`config.mk`:
```
export PLATFORM = asap7
export DESIGN_NAME = mem_stage
export DESIGN_NICKNAME = d
export VERILOG_FILES = /design/src/rtl/pipe_pkg.sv /design/src/rtl/mem_timeout_ctr.sv /design/src/rtl/mem_stage.sv
export SDC_FILE = /design/constraint.sdc
export NUM_CORES = 1
export LEC_CHECK = 0
export ABC_AREA = 1
export CORE_MARGIN = 1.2
export CORE_UTILIZATION = 30
export CORNER = BC
export DETAILED_ROUTE_END_ITERATION = 8
export DONT_BUFFER_PORTS = 1
export PLACE_DENSITY_LB_ADDON = 0.25
export SLEW_MARGIN = 10
export SYNTH_ARGS = -nofsm -noshare
export SYNTH_HDL_FRONTEND = slang
export SYNTH_SLANG_ARGS = --single-unit
```
`constraint.sdc`:
```
# times in ps, capacitances in fF
create_clock -name clk -period 320 [get_ports clk]
set_input_delay 64 -clock clk [delete_from_list [all_inputs] [get_ports clk]]
set_output_delay 64 -clock clk [all_outputs]
set_load 2 [all_outputs]
```
`src/rtl/pipe_pkg.sv`:
```
// Shared pipeline types for the MEM stage and its neighbours (MEM/WB register, forwarding).
package pipe_pkg;

  // Width of the datapath carried in the MEM/WB record; must match the stage's DW.
  localparam int unsigned DATA_W = 32;

  // Register x0 is hardwired to zero and never written.
  localparam logic [4:0] REG_ZERO = 5'd0;

  typedef enum logic [1:0] {
    StIdle,
    StReq,
    StWaitResp
  } mem_state_e;

  typedef struct packed {
    logic [DATA_W-1:0] result;
    logic [4:0]        writereg;
    logic              regwrite;
  } mem_wb_t;

  // Write enable is dropped for x0 and for any instruction that ended in an error.
  function automatic logic qual_regwrite(input logic regwrite, input logic [4:0] writereg,
                                         input logic err);
    return regwrite && (writereg != REG_ZERO) && !err;
  endfunction

endpackage

```
`src/rtl/mem_timeout_ctr.sv`:
```
// Response timeout counter: cleared on entry to the wait state, counts while enabled and
// flags expiry on the last permitted wait cycle.
module mem_timeout_ctr #(
  parameter int unsigned TIMEOUT = 16
) (
  input  logic clk_i,
  input  logic rst_ni,
  input  logic clear_i,
  input  logic enable_i,
  output logic expire_o
);

  localparam int unsigned CW = (TIMEOUT > 1) ? $clog2(TIMEOUT) : 1;

  logic [CW-1:0] cnt_q, cnt_d;

  // Next count: clear wins over increment.
  always_comb begin
    cnt_d = cnt_q;
    if (clear_i) begin
      cnt_d = '0;
    end else if (enable_i) begin
      cnt_d = cnt_q + 1'b1;
    end
  end

  // Counter register.
  always_ff @(posedge clk_i or negedge rst_ni) begin
    if (!rst_ni) begin
      cnt_q <= '0;
    end else begin
      cnt_q <= cnt_d;
    end
  end

  assign expire_o = (cnt_q == CW'(TIMEOUT - 1));

endmodule

```
`src/rtl/mem_stage.sv`:
```
// MEM pipeline stage: performs the data-memory access for EX/MEM and produces the
// registered MEM/WB values with a one-cycle valid pulse per retired instruction.
module mem_stage
  import pipe_pkg::*;
#(
  parameter int unsigned TIMEOUT = 16,
  parameter int unsigned DW      = 32
) (
  input  logic          clk,
  input  logic          reset,
  input  logic          in_valid,
  output logic          in_ready,
  input  logic [DW-1:0] aluout_in,
  input  logic [DW-1:0] writedata_in,
  input  logic [4:0]    writereg_in,
  input  logic          memread_in,
  input  logic          memwrite_in,
  input  logic          regwrite_in,
  output logic          dmem_req_valid,
  input  logic          dmem_req_ready,
  output logic          dmem_req_we,
  output logic [DW-1:0] dmem_addr,
  output logic [DW-1:0] dmem_wdata,
  input  logic          dmem_rvalid,
  input  logic [DW-1:0] dmem_rdata,
  output logic          wb_valid,
  output logic [DW-1:0] wb_result,
  output logic [4:0]    wb_writereg,
  output logic          wb_regwrite,
  output logic          misalign_err,
  output logic          bus_err
);

  mem_state_e    state_q, state_d;
  logic [DW-1:0] addr_q, addr_d;
  logic [DW-1:0] wdata_q, wdata_d;
  logic          we_q, we_d;
  logic [4:0]    wreg_q, wreg_d;
  logic          regwrite_q, regwrite_d;
  mem_wb_t       wb_q, wb_d;
  logic          wb_valid_q, wb_valid_d;
  logic          misalign_q, misalign_d;
  logic          bus_err_q, bus_err_d;

  logic ctr_clear, ctr_enable, ctr_expire;
  logic accept, is_memop, is_misaligned;

  assign in_ready      = (state_q == StIdle);
  assign accept        = in_valid && in_ready;
  assign is_memop      = memread_in || memwrite_in;
  assign is_misaligned = (aluout_in[1:0] != 2'b00);

  mem_timeout_ctr #(
    .TIMEOUT (TIMEOUT)
  ) u_timeout_ctr (
    .clk_i    (clk),
    .rst_ni   (reset),
    .clear_i  (ctr_clear),
    .enable_i (ctr_enable),
    .expire_o (ctr_expire)
  );

  // Next-state, request latching and MEM/WB result selection.
  always_comb begin
    state_d    = state_q;
    addr_d     = addr_q;
    wdata_d    = wdata_q;
    we_d       = we_q;
    wreg_d     = wreg_q;
    regwrite_d = regwrite_q;
    wb_d       = wb_q;
    wb_valid_d = 1'b0;
    misalign_d = 1'b0;
    bus_err_d  = 1'b0;
    ctr_clear  = 1'b0;
    ctr_enable = 1'b0;

    unique case (state_q)
      StIdle: begin
        if (accept) begin
          if (!is_memop) begin
            wb_valid_d  = 1'b1;
            wb_d.result   = aluout_in;
            wb_d.writereg = writereg_in;
            wb_d.regwrite = qual_regwrite(regwrite_in, writereg_in, 1'b0);
          end else if (is_misaligned) begin
            wb_valid_d    = 1'b1;
            misalign_d    = 1'b1;
            wb_d.result   = aluout_in;
            wb_d.writereg = writereg_in;
            wb_d.regwrite = 1'b0;
          end else begin
            addr_d     = aluout_in;
            wdata_d    = writedata_in;
            // Load wins if both read and write are set.
            we_d       = memwrite_in && !memread_in;
            wreg_d     = writereg_in;
            regwrite_d = regwrite_in;
            state_d    = StReq;
          end
        end
      end

      StReq: begin
        if (dmem_req_ready) begin
          if (we_q) begin
            state_d       = StIdle;
            wb_valid_d    = 1'b1;
            wb_d.result   = addr_q;
            wb_d.writereg = wreg_q;
            wb_d.regwrite = 1'b0;
          end else begin
            state_d   = StWaitResp;
            ctr_clear = 1'b1;
          end
        end
      end

      StWaitResp: begin
        // A response arriving on the expiry cycle still completes the load normally.
        if (dmem_rvalid) begin
          state_d       = StIdle;
          wb_valid_d    = 1'b1;
          wb_d.result   = dmem_rdata;
          wb_d.writereg = wreg_q;
          wb_d.regwrite = qual_regwrite(regwrite_q, wreg_q, 1'b0);
        end else if (ctr_expire) begin
          state_d       = StIdle;
          wb_valid_d    = 1'b1;
          bus_err_d     = 1'b1;
          wb_d.result   = addr_q;
          wb_d.writereg = wreg_q;
          wb_d.regwrite = 1'b0;
        end else begin
          ctr_enable = 1'b1;
        end
      end

      default: state_d = StIdle;
    endcase
  end

  // Stage state and MEM/WB registers.
  always_ff @(posedge clk or negedge reset) begin
    if (!reset) begin
      state_q    <= StIdle;
      addr_q     <= '0;
      wdata_q    <= '0;
      we_q       <= 1'b0;
      wreg_q     <= '0;
      regwrite_q <= 1'b0;
      wb_q       <= '0;
      wb_valid_q <= 1'b0;
      misalign_q <= 1'b0;
      bus_err_q  <= 1'b0;
    end else begin
      state_q    <= state_d;
      addr_q     <= addr_d;
      wdata_q    <= wdata_d;
      we_q       <= we_d;
      wreg_q     <= wreg_d;
      regwrite_q <= regwrite_d;
      wb_q       <= wb_d;
      wb_valid_q <= wb_valid_d;
      misalign_q <= misalign_d;
      bus_err_q  <= bus_err_d;
    end
  end

  assign dmem_req_valid = (state_q == StReq);
  assign dmem_req_we    = we_q;
  assign dmem_addr      = addr_q;
  assign dmem_wdata     = wdata_q;

  assign wb_valid     = wb_valid_q;
  assign wb_result    = wb_q.result;
  assign wb_writereg  = wb_q.writereg;
  assign wb_regwrite  = wb_q.regwrite && wb_valid_q;
  assign misalign_err = misalign_q;
  assign bus_err      = bus_err_q;

endmodule

```
Yosys cells after proc, flatten, opt, wreduce, memory -nomap -nowiden
Cells that the tools add are included.
Operators by class
  bitwise gates (word level): 1
  reductions and logical operators: 16
  mux-type cells: 37
  equal/unequal tests: 10
  $add $sub $neg: 1
Operator list (count)
  2-to-1 mux 38 bit: 7
  one-hot mux 38 bit (3 select lines): 1
  2-to-1 mux 1 bit: 18
  2-to-1 mux 2 bit: 7
  nonzero test 5 bit: 2
  2-to-1 mux 4 bit: 2
  != test 2 x 1 -> 1 bit, second input constant: 4
  one-hot mux 2 bit (3 select lines): 1
  AND reduction 6 bit: 1
  logical AND 1 bit: 5
  AND reduction 5 bit: 1
  adder 4 x 1 -> 4 bit, second input constant: 1
  equality test 4 bit, second input constant: 1
  AND reduction 4 bit: 1
  nonzero test 2 bit: 2
  != test 3 x 2 -> 1 bit, second input constant: 1
  != test 3 bit, second input constant: 1
  one-hot mux 1 bit (3 select lines): 1
  nonzero test 3 bit: 1
  equality test 2 x 1 -> 1 bit, second input constant: 1
  equality test 2 bit, second input constant: 1
  zero test 2 bit: 1
  != test 2 bit, second input constant: 1
  zero test 1 bit: 1
  2 further kinds: 2
Word-level totals
  output and inout bits: 108
  bits in registers: 118
  logic and storage cells: 78
  input port bits: 109

Longest topological paths before layout
Gate-level depths: netlist (run 1).
  word-level depth: 6
  gate-level depth with buffers: 10
  depth with buffers taken out: 8

By module
From an unflattened synthesis (run 1), not the netlist that was laid out.
Second synthesis, totals
  cells, all modules: 768
  area total of the unflattened synthesis: 101.696 um^2
Modules (own cells, without submodules)
  mem_stage: area each 98.123 um^2, cells an instance 742, seq. area each 43.215 um^2, instances 1
  mem_timeout_ctr: area each 3.572 um^2, cells an instance 26, seq. area each 1.516 um^2, instances 1

Worst setup path after synthesis (run 1)
OpenSTA, ideal clock, no wires.
  path type: input port to flip-flop
  from: input port memwrite_in
  to: register we_q, in the netlist dmem_req_we
  library setup time: 14.8 ps
  buffers on the path: 2
  arrival: 191.8 ps
  data required time: 305.2 ps
  path slack: 113.5 ps
  stages on the path: 7
  cells stage by stage: INVx1 -> NAND2x1 -> AND2x2 -> NAND2x1 -> BUFx3 -> BUFx2 -> AO21x1
Between the ends
  cells in the longest elaborated chain, start to end: 2
  elaborated cells on any way between the ends: 3
  those cells by class: 3 x reduce/logical
Ends and longest elaborated chain
  from (decl): line mem_stage.sv:17  | input logic memwrite_in,
  logical OR 1 bit: line mem_stage.sv:50  | assign is_memop = memread_in || memwrite_in;
  AND reduction 4 bit (no line)
  to (signal assigned): line mem_stage.sv:160  | we_q <= we_d;
  to (decl): line mem_stage.sv:37  | logic we_q, we_d;
Parallel ways exist; a longest one is shown, timed or not.
A chain may end at the register's enable or synchronous reset.

Worst setup path in the final report (run 1)
  from: register state_q[0]
  to: register wb_q (netlist bit wb_result[14])
Between the ends
  cells in the longest elaborated chain, start to end: 4
  elaborated cells on any way between the ends: 12
  those cells by class: 7 x eq/ne; 1 x mux; 4 x reduce/logical
Ends and longest elaborated chain
  from (decl): line mem_stage.sv:34  | mem_state_e state_q, state_d;
  from (signal assigned): line mem_stage.sv:146  | state_q <= StIdle;
  from (signal assigned): line mem_stage.sv:157  | state_q <= state_d;
  zero test 2 bit *: line mem_stage.sv:48  | assign in_ready = (state_q == StIdle);
  named net in_ready: line mem_stage.sv:12  | output logic in_ready,
  logical AND 1 bit: line mem_stage.sv:49  | assign accept = in_valid && in_ready;
  != test 2 x 1 -> 1 bit (no line)
  AND reduction 6 bit (no line)
  to (signal assigned): line mem_stage.sv:163  | wb_q <= wb_d;
  to (decl): line mem_stage.sv:40  | mem_wb_t wb_q, wb_d;
Mark *: on every way through the listed nets, which the timed path passes. The rest lies on a longest branch.

==> run summary, run 1 <==
Commonest non-fill, non-tap cells in the layout: INVx1 (175), NOR2x1 (137), DFFASRHQNx1 (118), TIEHIx1 (118), AO21x1 (89)
Largest area contributor in the netlist: DFFASRHQNx1
Status: complete, no violations
Final nets: 961
CP arrival: 295 ps
Layout area overhead: 10.0%
WS Path Type: reg -> reg
Share of layout cells above drive strength 1: 7.76%
Largest net degree at the start of global routing: 119
Slowest cell on crit path: DFFASRHQNx1
Die height: 20.5 um
Comb pwr share: 31.9%
CTS root buf: BUFx4
Yosys warning count: 1
Switching share of power: 37.3%
Synth Register Bits: 118
GPL Wtd Cong: 0.561
Clk_skew: 4.48 ps
Final instance area: 108 um^2
Global route total overflow: 0
Ant diodes: 0
H-tree levels: 4
Worst stage delay on the critical path: 67 ps
Worst VDD drop: 4490 uV
PD cells: 19100 nW/um^2
Syn_area_per_cell: 0.127 um^2
Cells along the critical path: NAND2x2 > INVx2 > NAND3x1 > INVx1 > NOR2x2 > NAND2x2 > BUFx6f > OAI21x1
Clock transition at path regs: 13 ps
M2 wire length: 855 um
CTS Sinks: 118
Area after detailed placement: 103 um^2
Vias in the first global route: 5889
Worst path required time: 365 ps
DR WL M3: 1.04 mm
Peak Freq: 4000 MHz
Drt first pass iters: 4
Fin crit share: 78.1%
# IOs: 217
Max_cap viols: 0
1st-iter DRT viols: 144
Power share of the sequential group: 37.2%
Die width: 20.5 um
Min-delay worst type: in -> async
GRT Util Overall: 6.90%
M4 WL: 260 um
Pin slew with the least headroom to its limit: 110 ps
FF-to-FF setup slack: 70 ps
Port bufs: 0
P_int: 1.29 mW
Die area: 420 um^2
Via Count: 6462
Fin. max-slew vios: 0
R2r startpoint: state_q[0]
Post-detailed-route DRC marker count: 0
Capturing point of the worst reg2reg path: wb_result[14]
Min cycle time layout: 250 ps
Clock power share: 30.9%
Worst setup SP type: flip-flop
Initial Utilization: 30.6%
Final Hold Fails: 0
Final HPWL from detailed placement: 1.75 mm
Pleak: 45.5 nW
Via/cell ratio: 6.49
CP max FO: 34
Synth cell types: 27
Critical Path Sink Type: flip-flop
Slew HR: 65.5%
Ys async rst share: 100%
Top post-synthesis cells by area: DFFASRHQNx1 (46%), NOR2x1 (12%), OAI21x1 (8.8%)
Mapped Cells: 776
Clock buffer depth: 2
Register area share after synthesis: 45.5%
Top cell type's share of synthesized area: 45.5%
Cells on worst reg2reg path: 8
RSZ-0062 raised after global routing: false
Cell mode on critical path: NAND2x2
First-pass GRT wire length: 3.45 mm
Fillers: 1603
Skew-Pair Late Insertion Delay: 63 ps
Drt total wl: 2.38 mm
CTS tree: done
Most common cell after layout, fill and taps aside: INVx1
Std-Cell Rows: 66
WL/cell: 2.39 um
Core box area: 321 um^2
Worst setup startpoint: state_q[0]
Total Neg Setup Slack: 0 ps
Final setup violation count: 0
Total CTS buffers: 17
Routed Antenna Nets: 0
Synthesized cell area: 98.3 um^2
Sw power: 768 uW
Ys flop type: DFFASRHQNx1
[flip-flops by register name (all words and copies together), names as in the netlist]
name,cells
dmem_addr,32
dmem_wdata,32
wb_result,32
wb_writereg,5
wreg_q,5
u_timeout_ctr.cnt_q,4
state_q,2
bus_err,1
dmem_req_we,1
misalign_err,1
regwrite_q,1
wb_q,1
wb_valid,1
[metal layers]
metal / GRT usage [%] / vias up
M3: 12.6 / 368
M7: 0 / -
M2: 14.0 / 3552
M5: 3.95 / 2
M4: 3.75 / 178
M1: - / 2362
M6: 0 / 0
[Yosys cell counts (all sizes together) (2+ instances only)]
cell type and instances:
INV 180, NOR2 139, DFFASRHQN 118, AO21 89, BUF 77, OAI21 74
AND3 38, NAND2 22, OAI22 13, AOI21 8, AND2 5, NOR3 5
NAND3 2
[through the flow]
| stage | worst slack, ps | util (%) | hold slack [ps] | total power, mW | std cells |
|---|---|---|---|---|---|
| after floorplan | 113 | - | 38.1 | 1.42 | 893 |
| after global placement | 81.4 | 31.9 | 39.0 | 1.43 | 962 |
| after detailed placement | 81.8 | 31.9 | 39.4 | 1.43 | 962 |
| after CTS | 73.8 | 33.5 | 5.96 | 2.08 | 994 |
| after global routing | 65.7 | 33.6 | 1.40 | 2.14 | 995 |
| final | 70.1 | 33.6 | 3.78 | 2.06 | 995 |
[cell families after synthesis]
group                     count (synthesis)  synth area share, %
AOI/OAI and AO/OA                       187                 20.0
xor gates and xnor gates                  1                0.163
buffers and inverters                   257                 14.6
DFF                                     118                 45.5
other                                     1               0.0445
and+or+nand+nor                         212                 19.7
[final cells by class]
class / count / area (um^2) / area share (%)
clock buffers: 24 / 4.51 / 4.17
clock inverters: 6 / 0.496 / 0.459
inverters: 180 / 8.00 / 7.40
multi-input cells: 400 / 39.3 / 36.3
flip-flops and latches: 118 / 44.7 / 41.4
well taps: 132 / 3.85 / 3.56
tie cells: 118 / 5.16 / 4.77
repair buffers: 17 / 2.08 / 1.93
[critical path: cells and delay by family (launching register included)]
kind / cells / cell delay, ps
AO/OA/AOI/OAI: 1 / 20
buffers and inverters: 3 / 52
AND/OR/NAND/NOR: 4 / 69
flip-flops: 1 / 67
[how the worst max path moves through the flow]
stage                           endpoint  slack (ps)  cells past startpoint
after floorplan              dmem_req_we         113                      7
after global placement    dmem_wdata[14]          81                      6
final                      wb_result[14]          70                      8
after CTS                 dmem_req_valid          74                      2
after global routing       wb_result[21]          66                      7
after detailed placement  dmem_wdata[13]          82                      6
[power groups by stage]
stage | clock (mW) | combinational [mW] | sequential, mW
4_1_cts | 0.648 | 0.668 | 0.768
6_report | 0.637 | 0.658 | 0.767
3_5_place_dp | 0 | 0.654 | 0.777
5_1_grt | 0.668 | 0.700 | 0.775
3_3_place_gp | 0 | 0.653 | 0.776
2_1_floorplan | 0 | 0.654 | 0.767
[timing repair]
action / in CTS / in global routing
setup buffers: 0 / 0
hold endpoints to repair: 119 / 0
hold buffers: 2 / 0
Power figures use the tool's default switching activity.
==> run 2, diff against run 1 <==
==> constraint.sdc (replaced) <==
# times in ps, capacitances in fF
create_clock -name clk -period 200 [get_ports clk]
set_input_delay 40 -clock clk [delete_from_list [all_inputs] [get_ports clk]]
set_output_delay 40 -clock clk [all_outputs]
set_load 2 [all_outputs]
==> run 2 against run 1 <==
- the run now ends with negative setup slack unresolved
- clock skew decreased by 0.24 ps
- first-iteration DRC count is 1.4% lower
- routed wire length grew 4.8%
- count of clock-buffer cells in the layout is 5 lower
- core utilization is 4.5 points higher
- combinational power rose by 79%
- global-route usage increased by 0.28 points
- sequential power grew 59%
- critical path depth down 4
- largest power group unchanged
==> run summary, run 2 (synthesized netlist as in run 1, its figures left out) <==
Slew HR: 43.7% (was 65.5%)
Worst VDD drop: 7620 uV (was 4490 uV)
Hold Startpoint: regwrite_in
Final Hold Fails: 0 (unchanged)
Largest net degree at the start of global routing: 119 (unchanged)
H-tree levels: 4 (unchanged)
Final nets: 1143 (was 961)
Fin. max-slew vios: 0 (unchanged)
PD cells: 27800 nW/um^2 (was 19100 nW/um^2)
Finished Layout Cells: 1179 (was 995)
GPL Wtd Cong: 0.555 (was 0.561)
CTS tree: done (unchanged)
1st-iter DRT viols: 142 (was 144)
Die area: 420 um^2 (unchanged)
Clock buffer depth: 2 (unchanged)
Via Count: 7108 (was 6462)
Most common cell after layout, fill and taps aside: INVx1 (unchanged)
Total Neg Setup Slack: -0.974 ps (was 0 ps)
Setup WS post-layout: -0.974 ps (was 70.1 ps)
Fillers: 1646 (was 1603)
Die width: 20.5 um (unchanged)
Clk_skew: 4.24 ps (was 4.48 ps)
Share of layout cells above drive strength 1: 24.4% (was 7.76%)
RSZ-0062 raised after global routing: true (was false)
Post-detailed-route DRC marker count: 0 (unchanged)
Fin crit share: 100%
WS Path Type: reg -> out (was reg -> reg)
Layout area overhead: 24.7% (was 10.0%)
Status: finished, violations left (was complete, no violations)
Critical Path Sink Type: output port (was flip-flop)
Final setup violation count: 1 (was 0)
Ant diodes: 0 (unchanged)
R2r startpoint: state_q[1] (was state_q[0])
Worst setup SP type: flip-flop (unchanged)
Commonest non-fill, non-tap cells in the layout: INVx1 (175), BUFx2 (164), NOR2x1 (133), DFFASRHQNx1 (118), TIEHIx1 (118) (was INVx1 (175), NOR2x1 (137), DFFASRHQNx1 (118), TIEHIx1 (118), AO21x1 (89))
Violated checks: negative setup slack
DR WL M3: 1.15 mm (was 1.04 mm)
Vias in the first global route: 6722 (was 5889)
Max_cap viols: 0 (unchanged)
CTS Sinks: 118 (unchanged)
Port bufs: 0 (unchanged)
CP max FO: 3 (was 34)
Clock transition at path regs: 13 ps (about the same)
Core box area: 321 um^2 (unchanged)
First-pass GRT wire length: 3.66 mm (was 3.45 mm)
Pin slew with the least headroom to its limit: 180 ps (was 110 ps)
Drt total wl: 2.50 mm (was 2.38 mm)
Final instance area: 123 um^2 (was 108 um^2)
CP arrival: 161 ps (was 295 ps)
CTS root buf: BUFx4 (unchanged)
Slowest cell on crit path: DFFASRHQNx1 (unchanged)
Min-delay worst type: in -> reg (was in -> async)
Dpl cells: 976 (was 962)
Min cycle time layout: 201 ps
Pleak: 56.3 nW (was 45.5 nW)
# IOs: 217 (unchanged)
Drt first pass iters: 4 (unchanged)
Peak Freq: 4980 MHz
Via/cell ratio: 6.03 (was 6.49)
Total CTS buffers: 17 (unchanged)
Area after detailed placement: 104 um^2 (was 103 um^2)
Dpl ws: 1.15 ps (was 81.8 ps)
Crit-path leading delay family: flip-flops (was simple AND/OR/NAND/NOR gates)
WL/cell: 2.12 um (was 2.39 um)
M2 wire length: 882 um (was 855 um)
Worst path required time: 160 ps (was 365 ps)
Skew-Pair Late Insertion Delay: 62 ps (was 63 ps)
Worst setup startpoint: state_q[1] (was state_q[0])
Std-Cell Rows: 66 (unchanged)
Initial Utilization: 30.6% (unchanged)
GRT Util Overall: 7.17% (was 6.90%)
Global route total overflow: 0 (unchanged)
M4 WL: 262 um (was 260 um)
Final HPWL from detailed placement: 1.79 mm (was 1.75 mm)
Die height: 20.5 um (unchanged)
Cells along the critical path: BUFx3 > NAND2x2 > INVx2 > BUFx6f (was NAND2x2 > INVx2 > NAND3x1 > INVx1 > NOR2x2 > NAND2x2 > BUFx6f > OAI21x1)
Worst path bufs/invs: 3 (unchanged)
Worst stage delay on the critical path: 46 ps (was 67 ps)
Routed Antenna Nets: 0 (unchanged)
run 2: cell type report:
type	count	area, um^2	share of cell area, %
Tie cell	118	5.16	4.21
Clock inverter	13	1.18	0.964
Clock buffer	19	3.78	3.08
Sequential cell	118	44.7	36.5
Multi-Input combinational cell	400	39.5	32.2
Timing Repair Buffer	199	16.3	13.3
Tap cell	132	3.85	3.14
Inverter	180	8.00	6.53
run 2: repair_timing:
item | in CTS | in global routing
hold endpoints to repair | 227 | 3
pin swaps | 1 | 8
gates cloned | 0 | 1
setup buffers | 3 | 2
setup endpoints to repair | 27 | 33
hold buffers | 163 | 2
run 2: worst register-to-register path, stage by stage, from the launching register on:
cell,delay (ps)
DFFASRHQNx1,46
BUFx3,20
NAND2x2,10
INVx2,8
NAND3x1,18
INVx1,14
NOR2x2,12
NAND2x2,13
BUFx12f,19
OAI21x1,22
run 2: worst paths after layout:
check	slack, ps	end	cells past startpoint
max reg2reg	0.8	wb_result[20]	9
max	-1	in_ready	4
max in group asynchronous	130	u_timeout_ctr.cnt_q[1]	3
min in group asynchronous	6	dmem_wdata[13]	3
min	4	regwrite_q	3
min reg2reg	40	u_timeout_ctr.cnt_q[2]	1
run 2: per-layer routing:
metal	vias to the layer above	part of all wire [%]	global-route usage, %
M1	2728	-	-
M2	3790	35	14.5
M3	430	46	13.9
M4	160	10	3.53
M5	0	8.2	3.41
M6	0	0	0
M7	-	0	0
run 2: power breakdown:
group          leakage, nW  internal [mW]  switching [mW]
Sequential            13.3           1.11           0.115
Clock                 4.48          0.569           0.439
Combinational         38.5          0.420           0.761
Total                 56.3           2.10            1.31
run 2: through the flow:
step,util (%),power [mW],hold slack (ps)
after detailed placement,32.4,2.31,31.0
final,38.1,3.41,3.70
after CTS,37.8,3.43,0.455
after floorplan,-,2.27,23.1
after global routing,38.1,3.55,0.114
after global placement,32.4,2.30,31.0
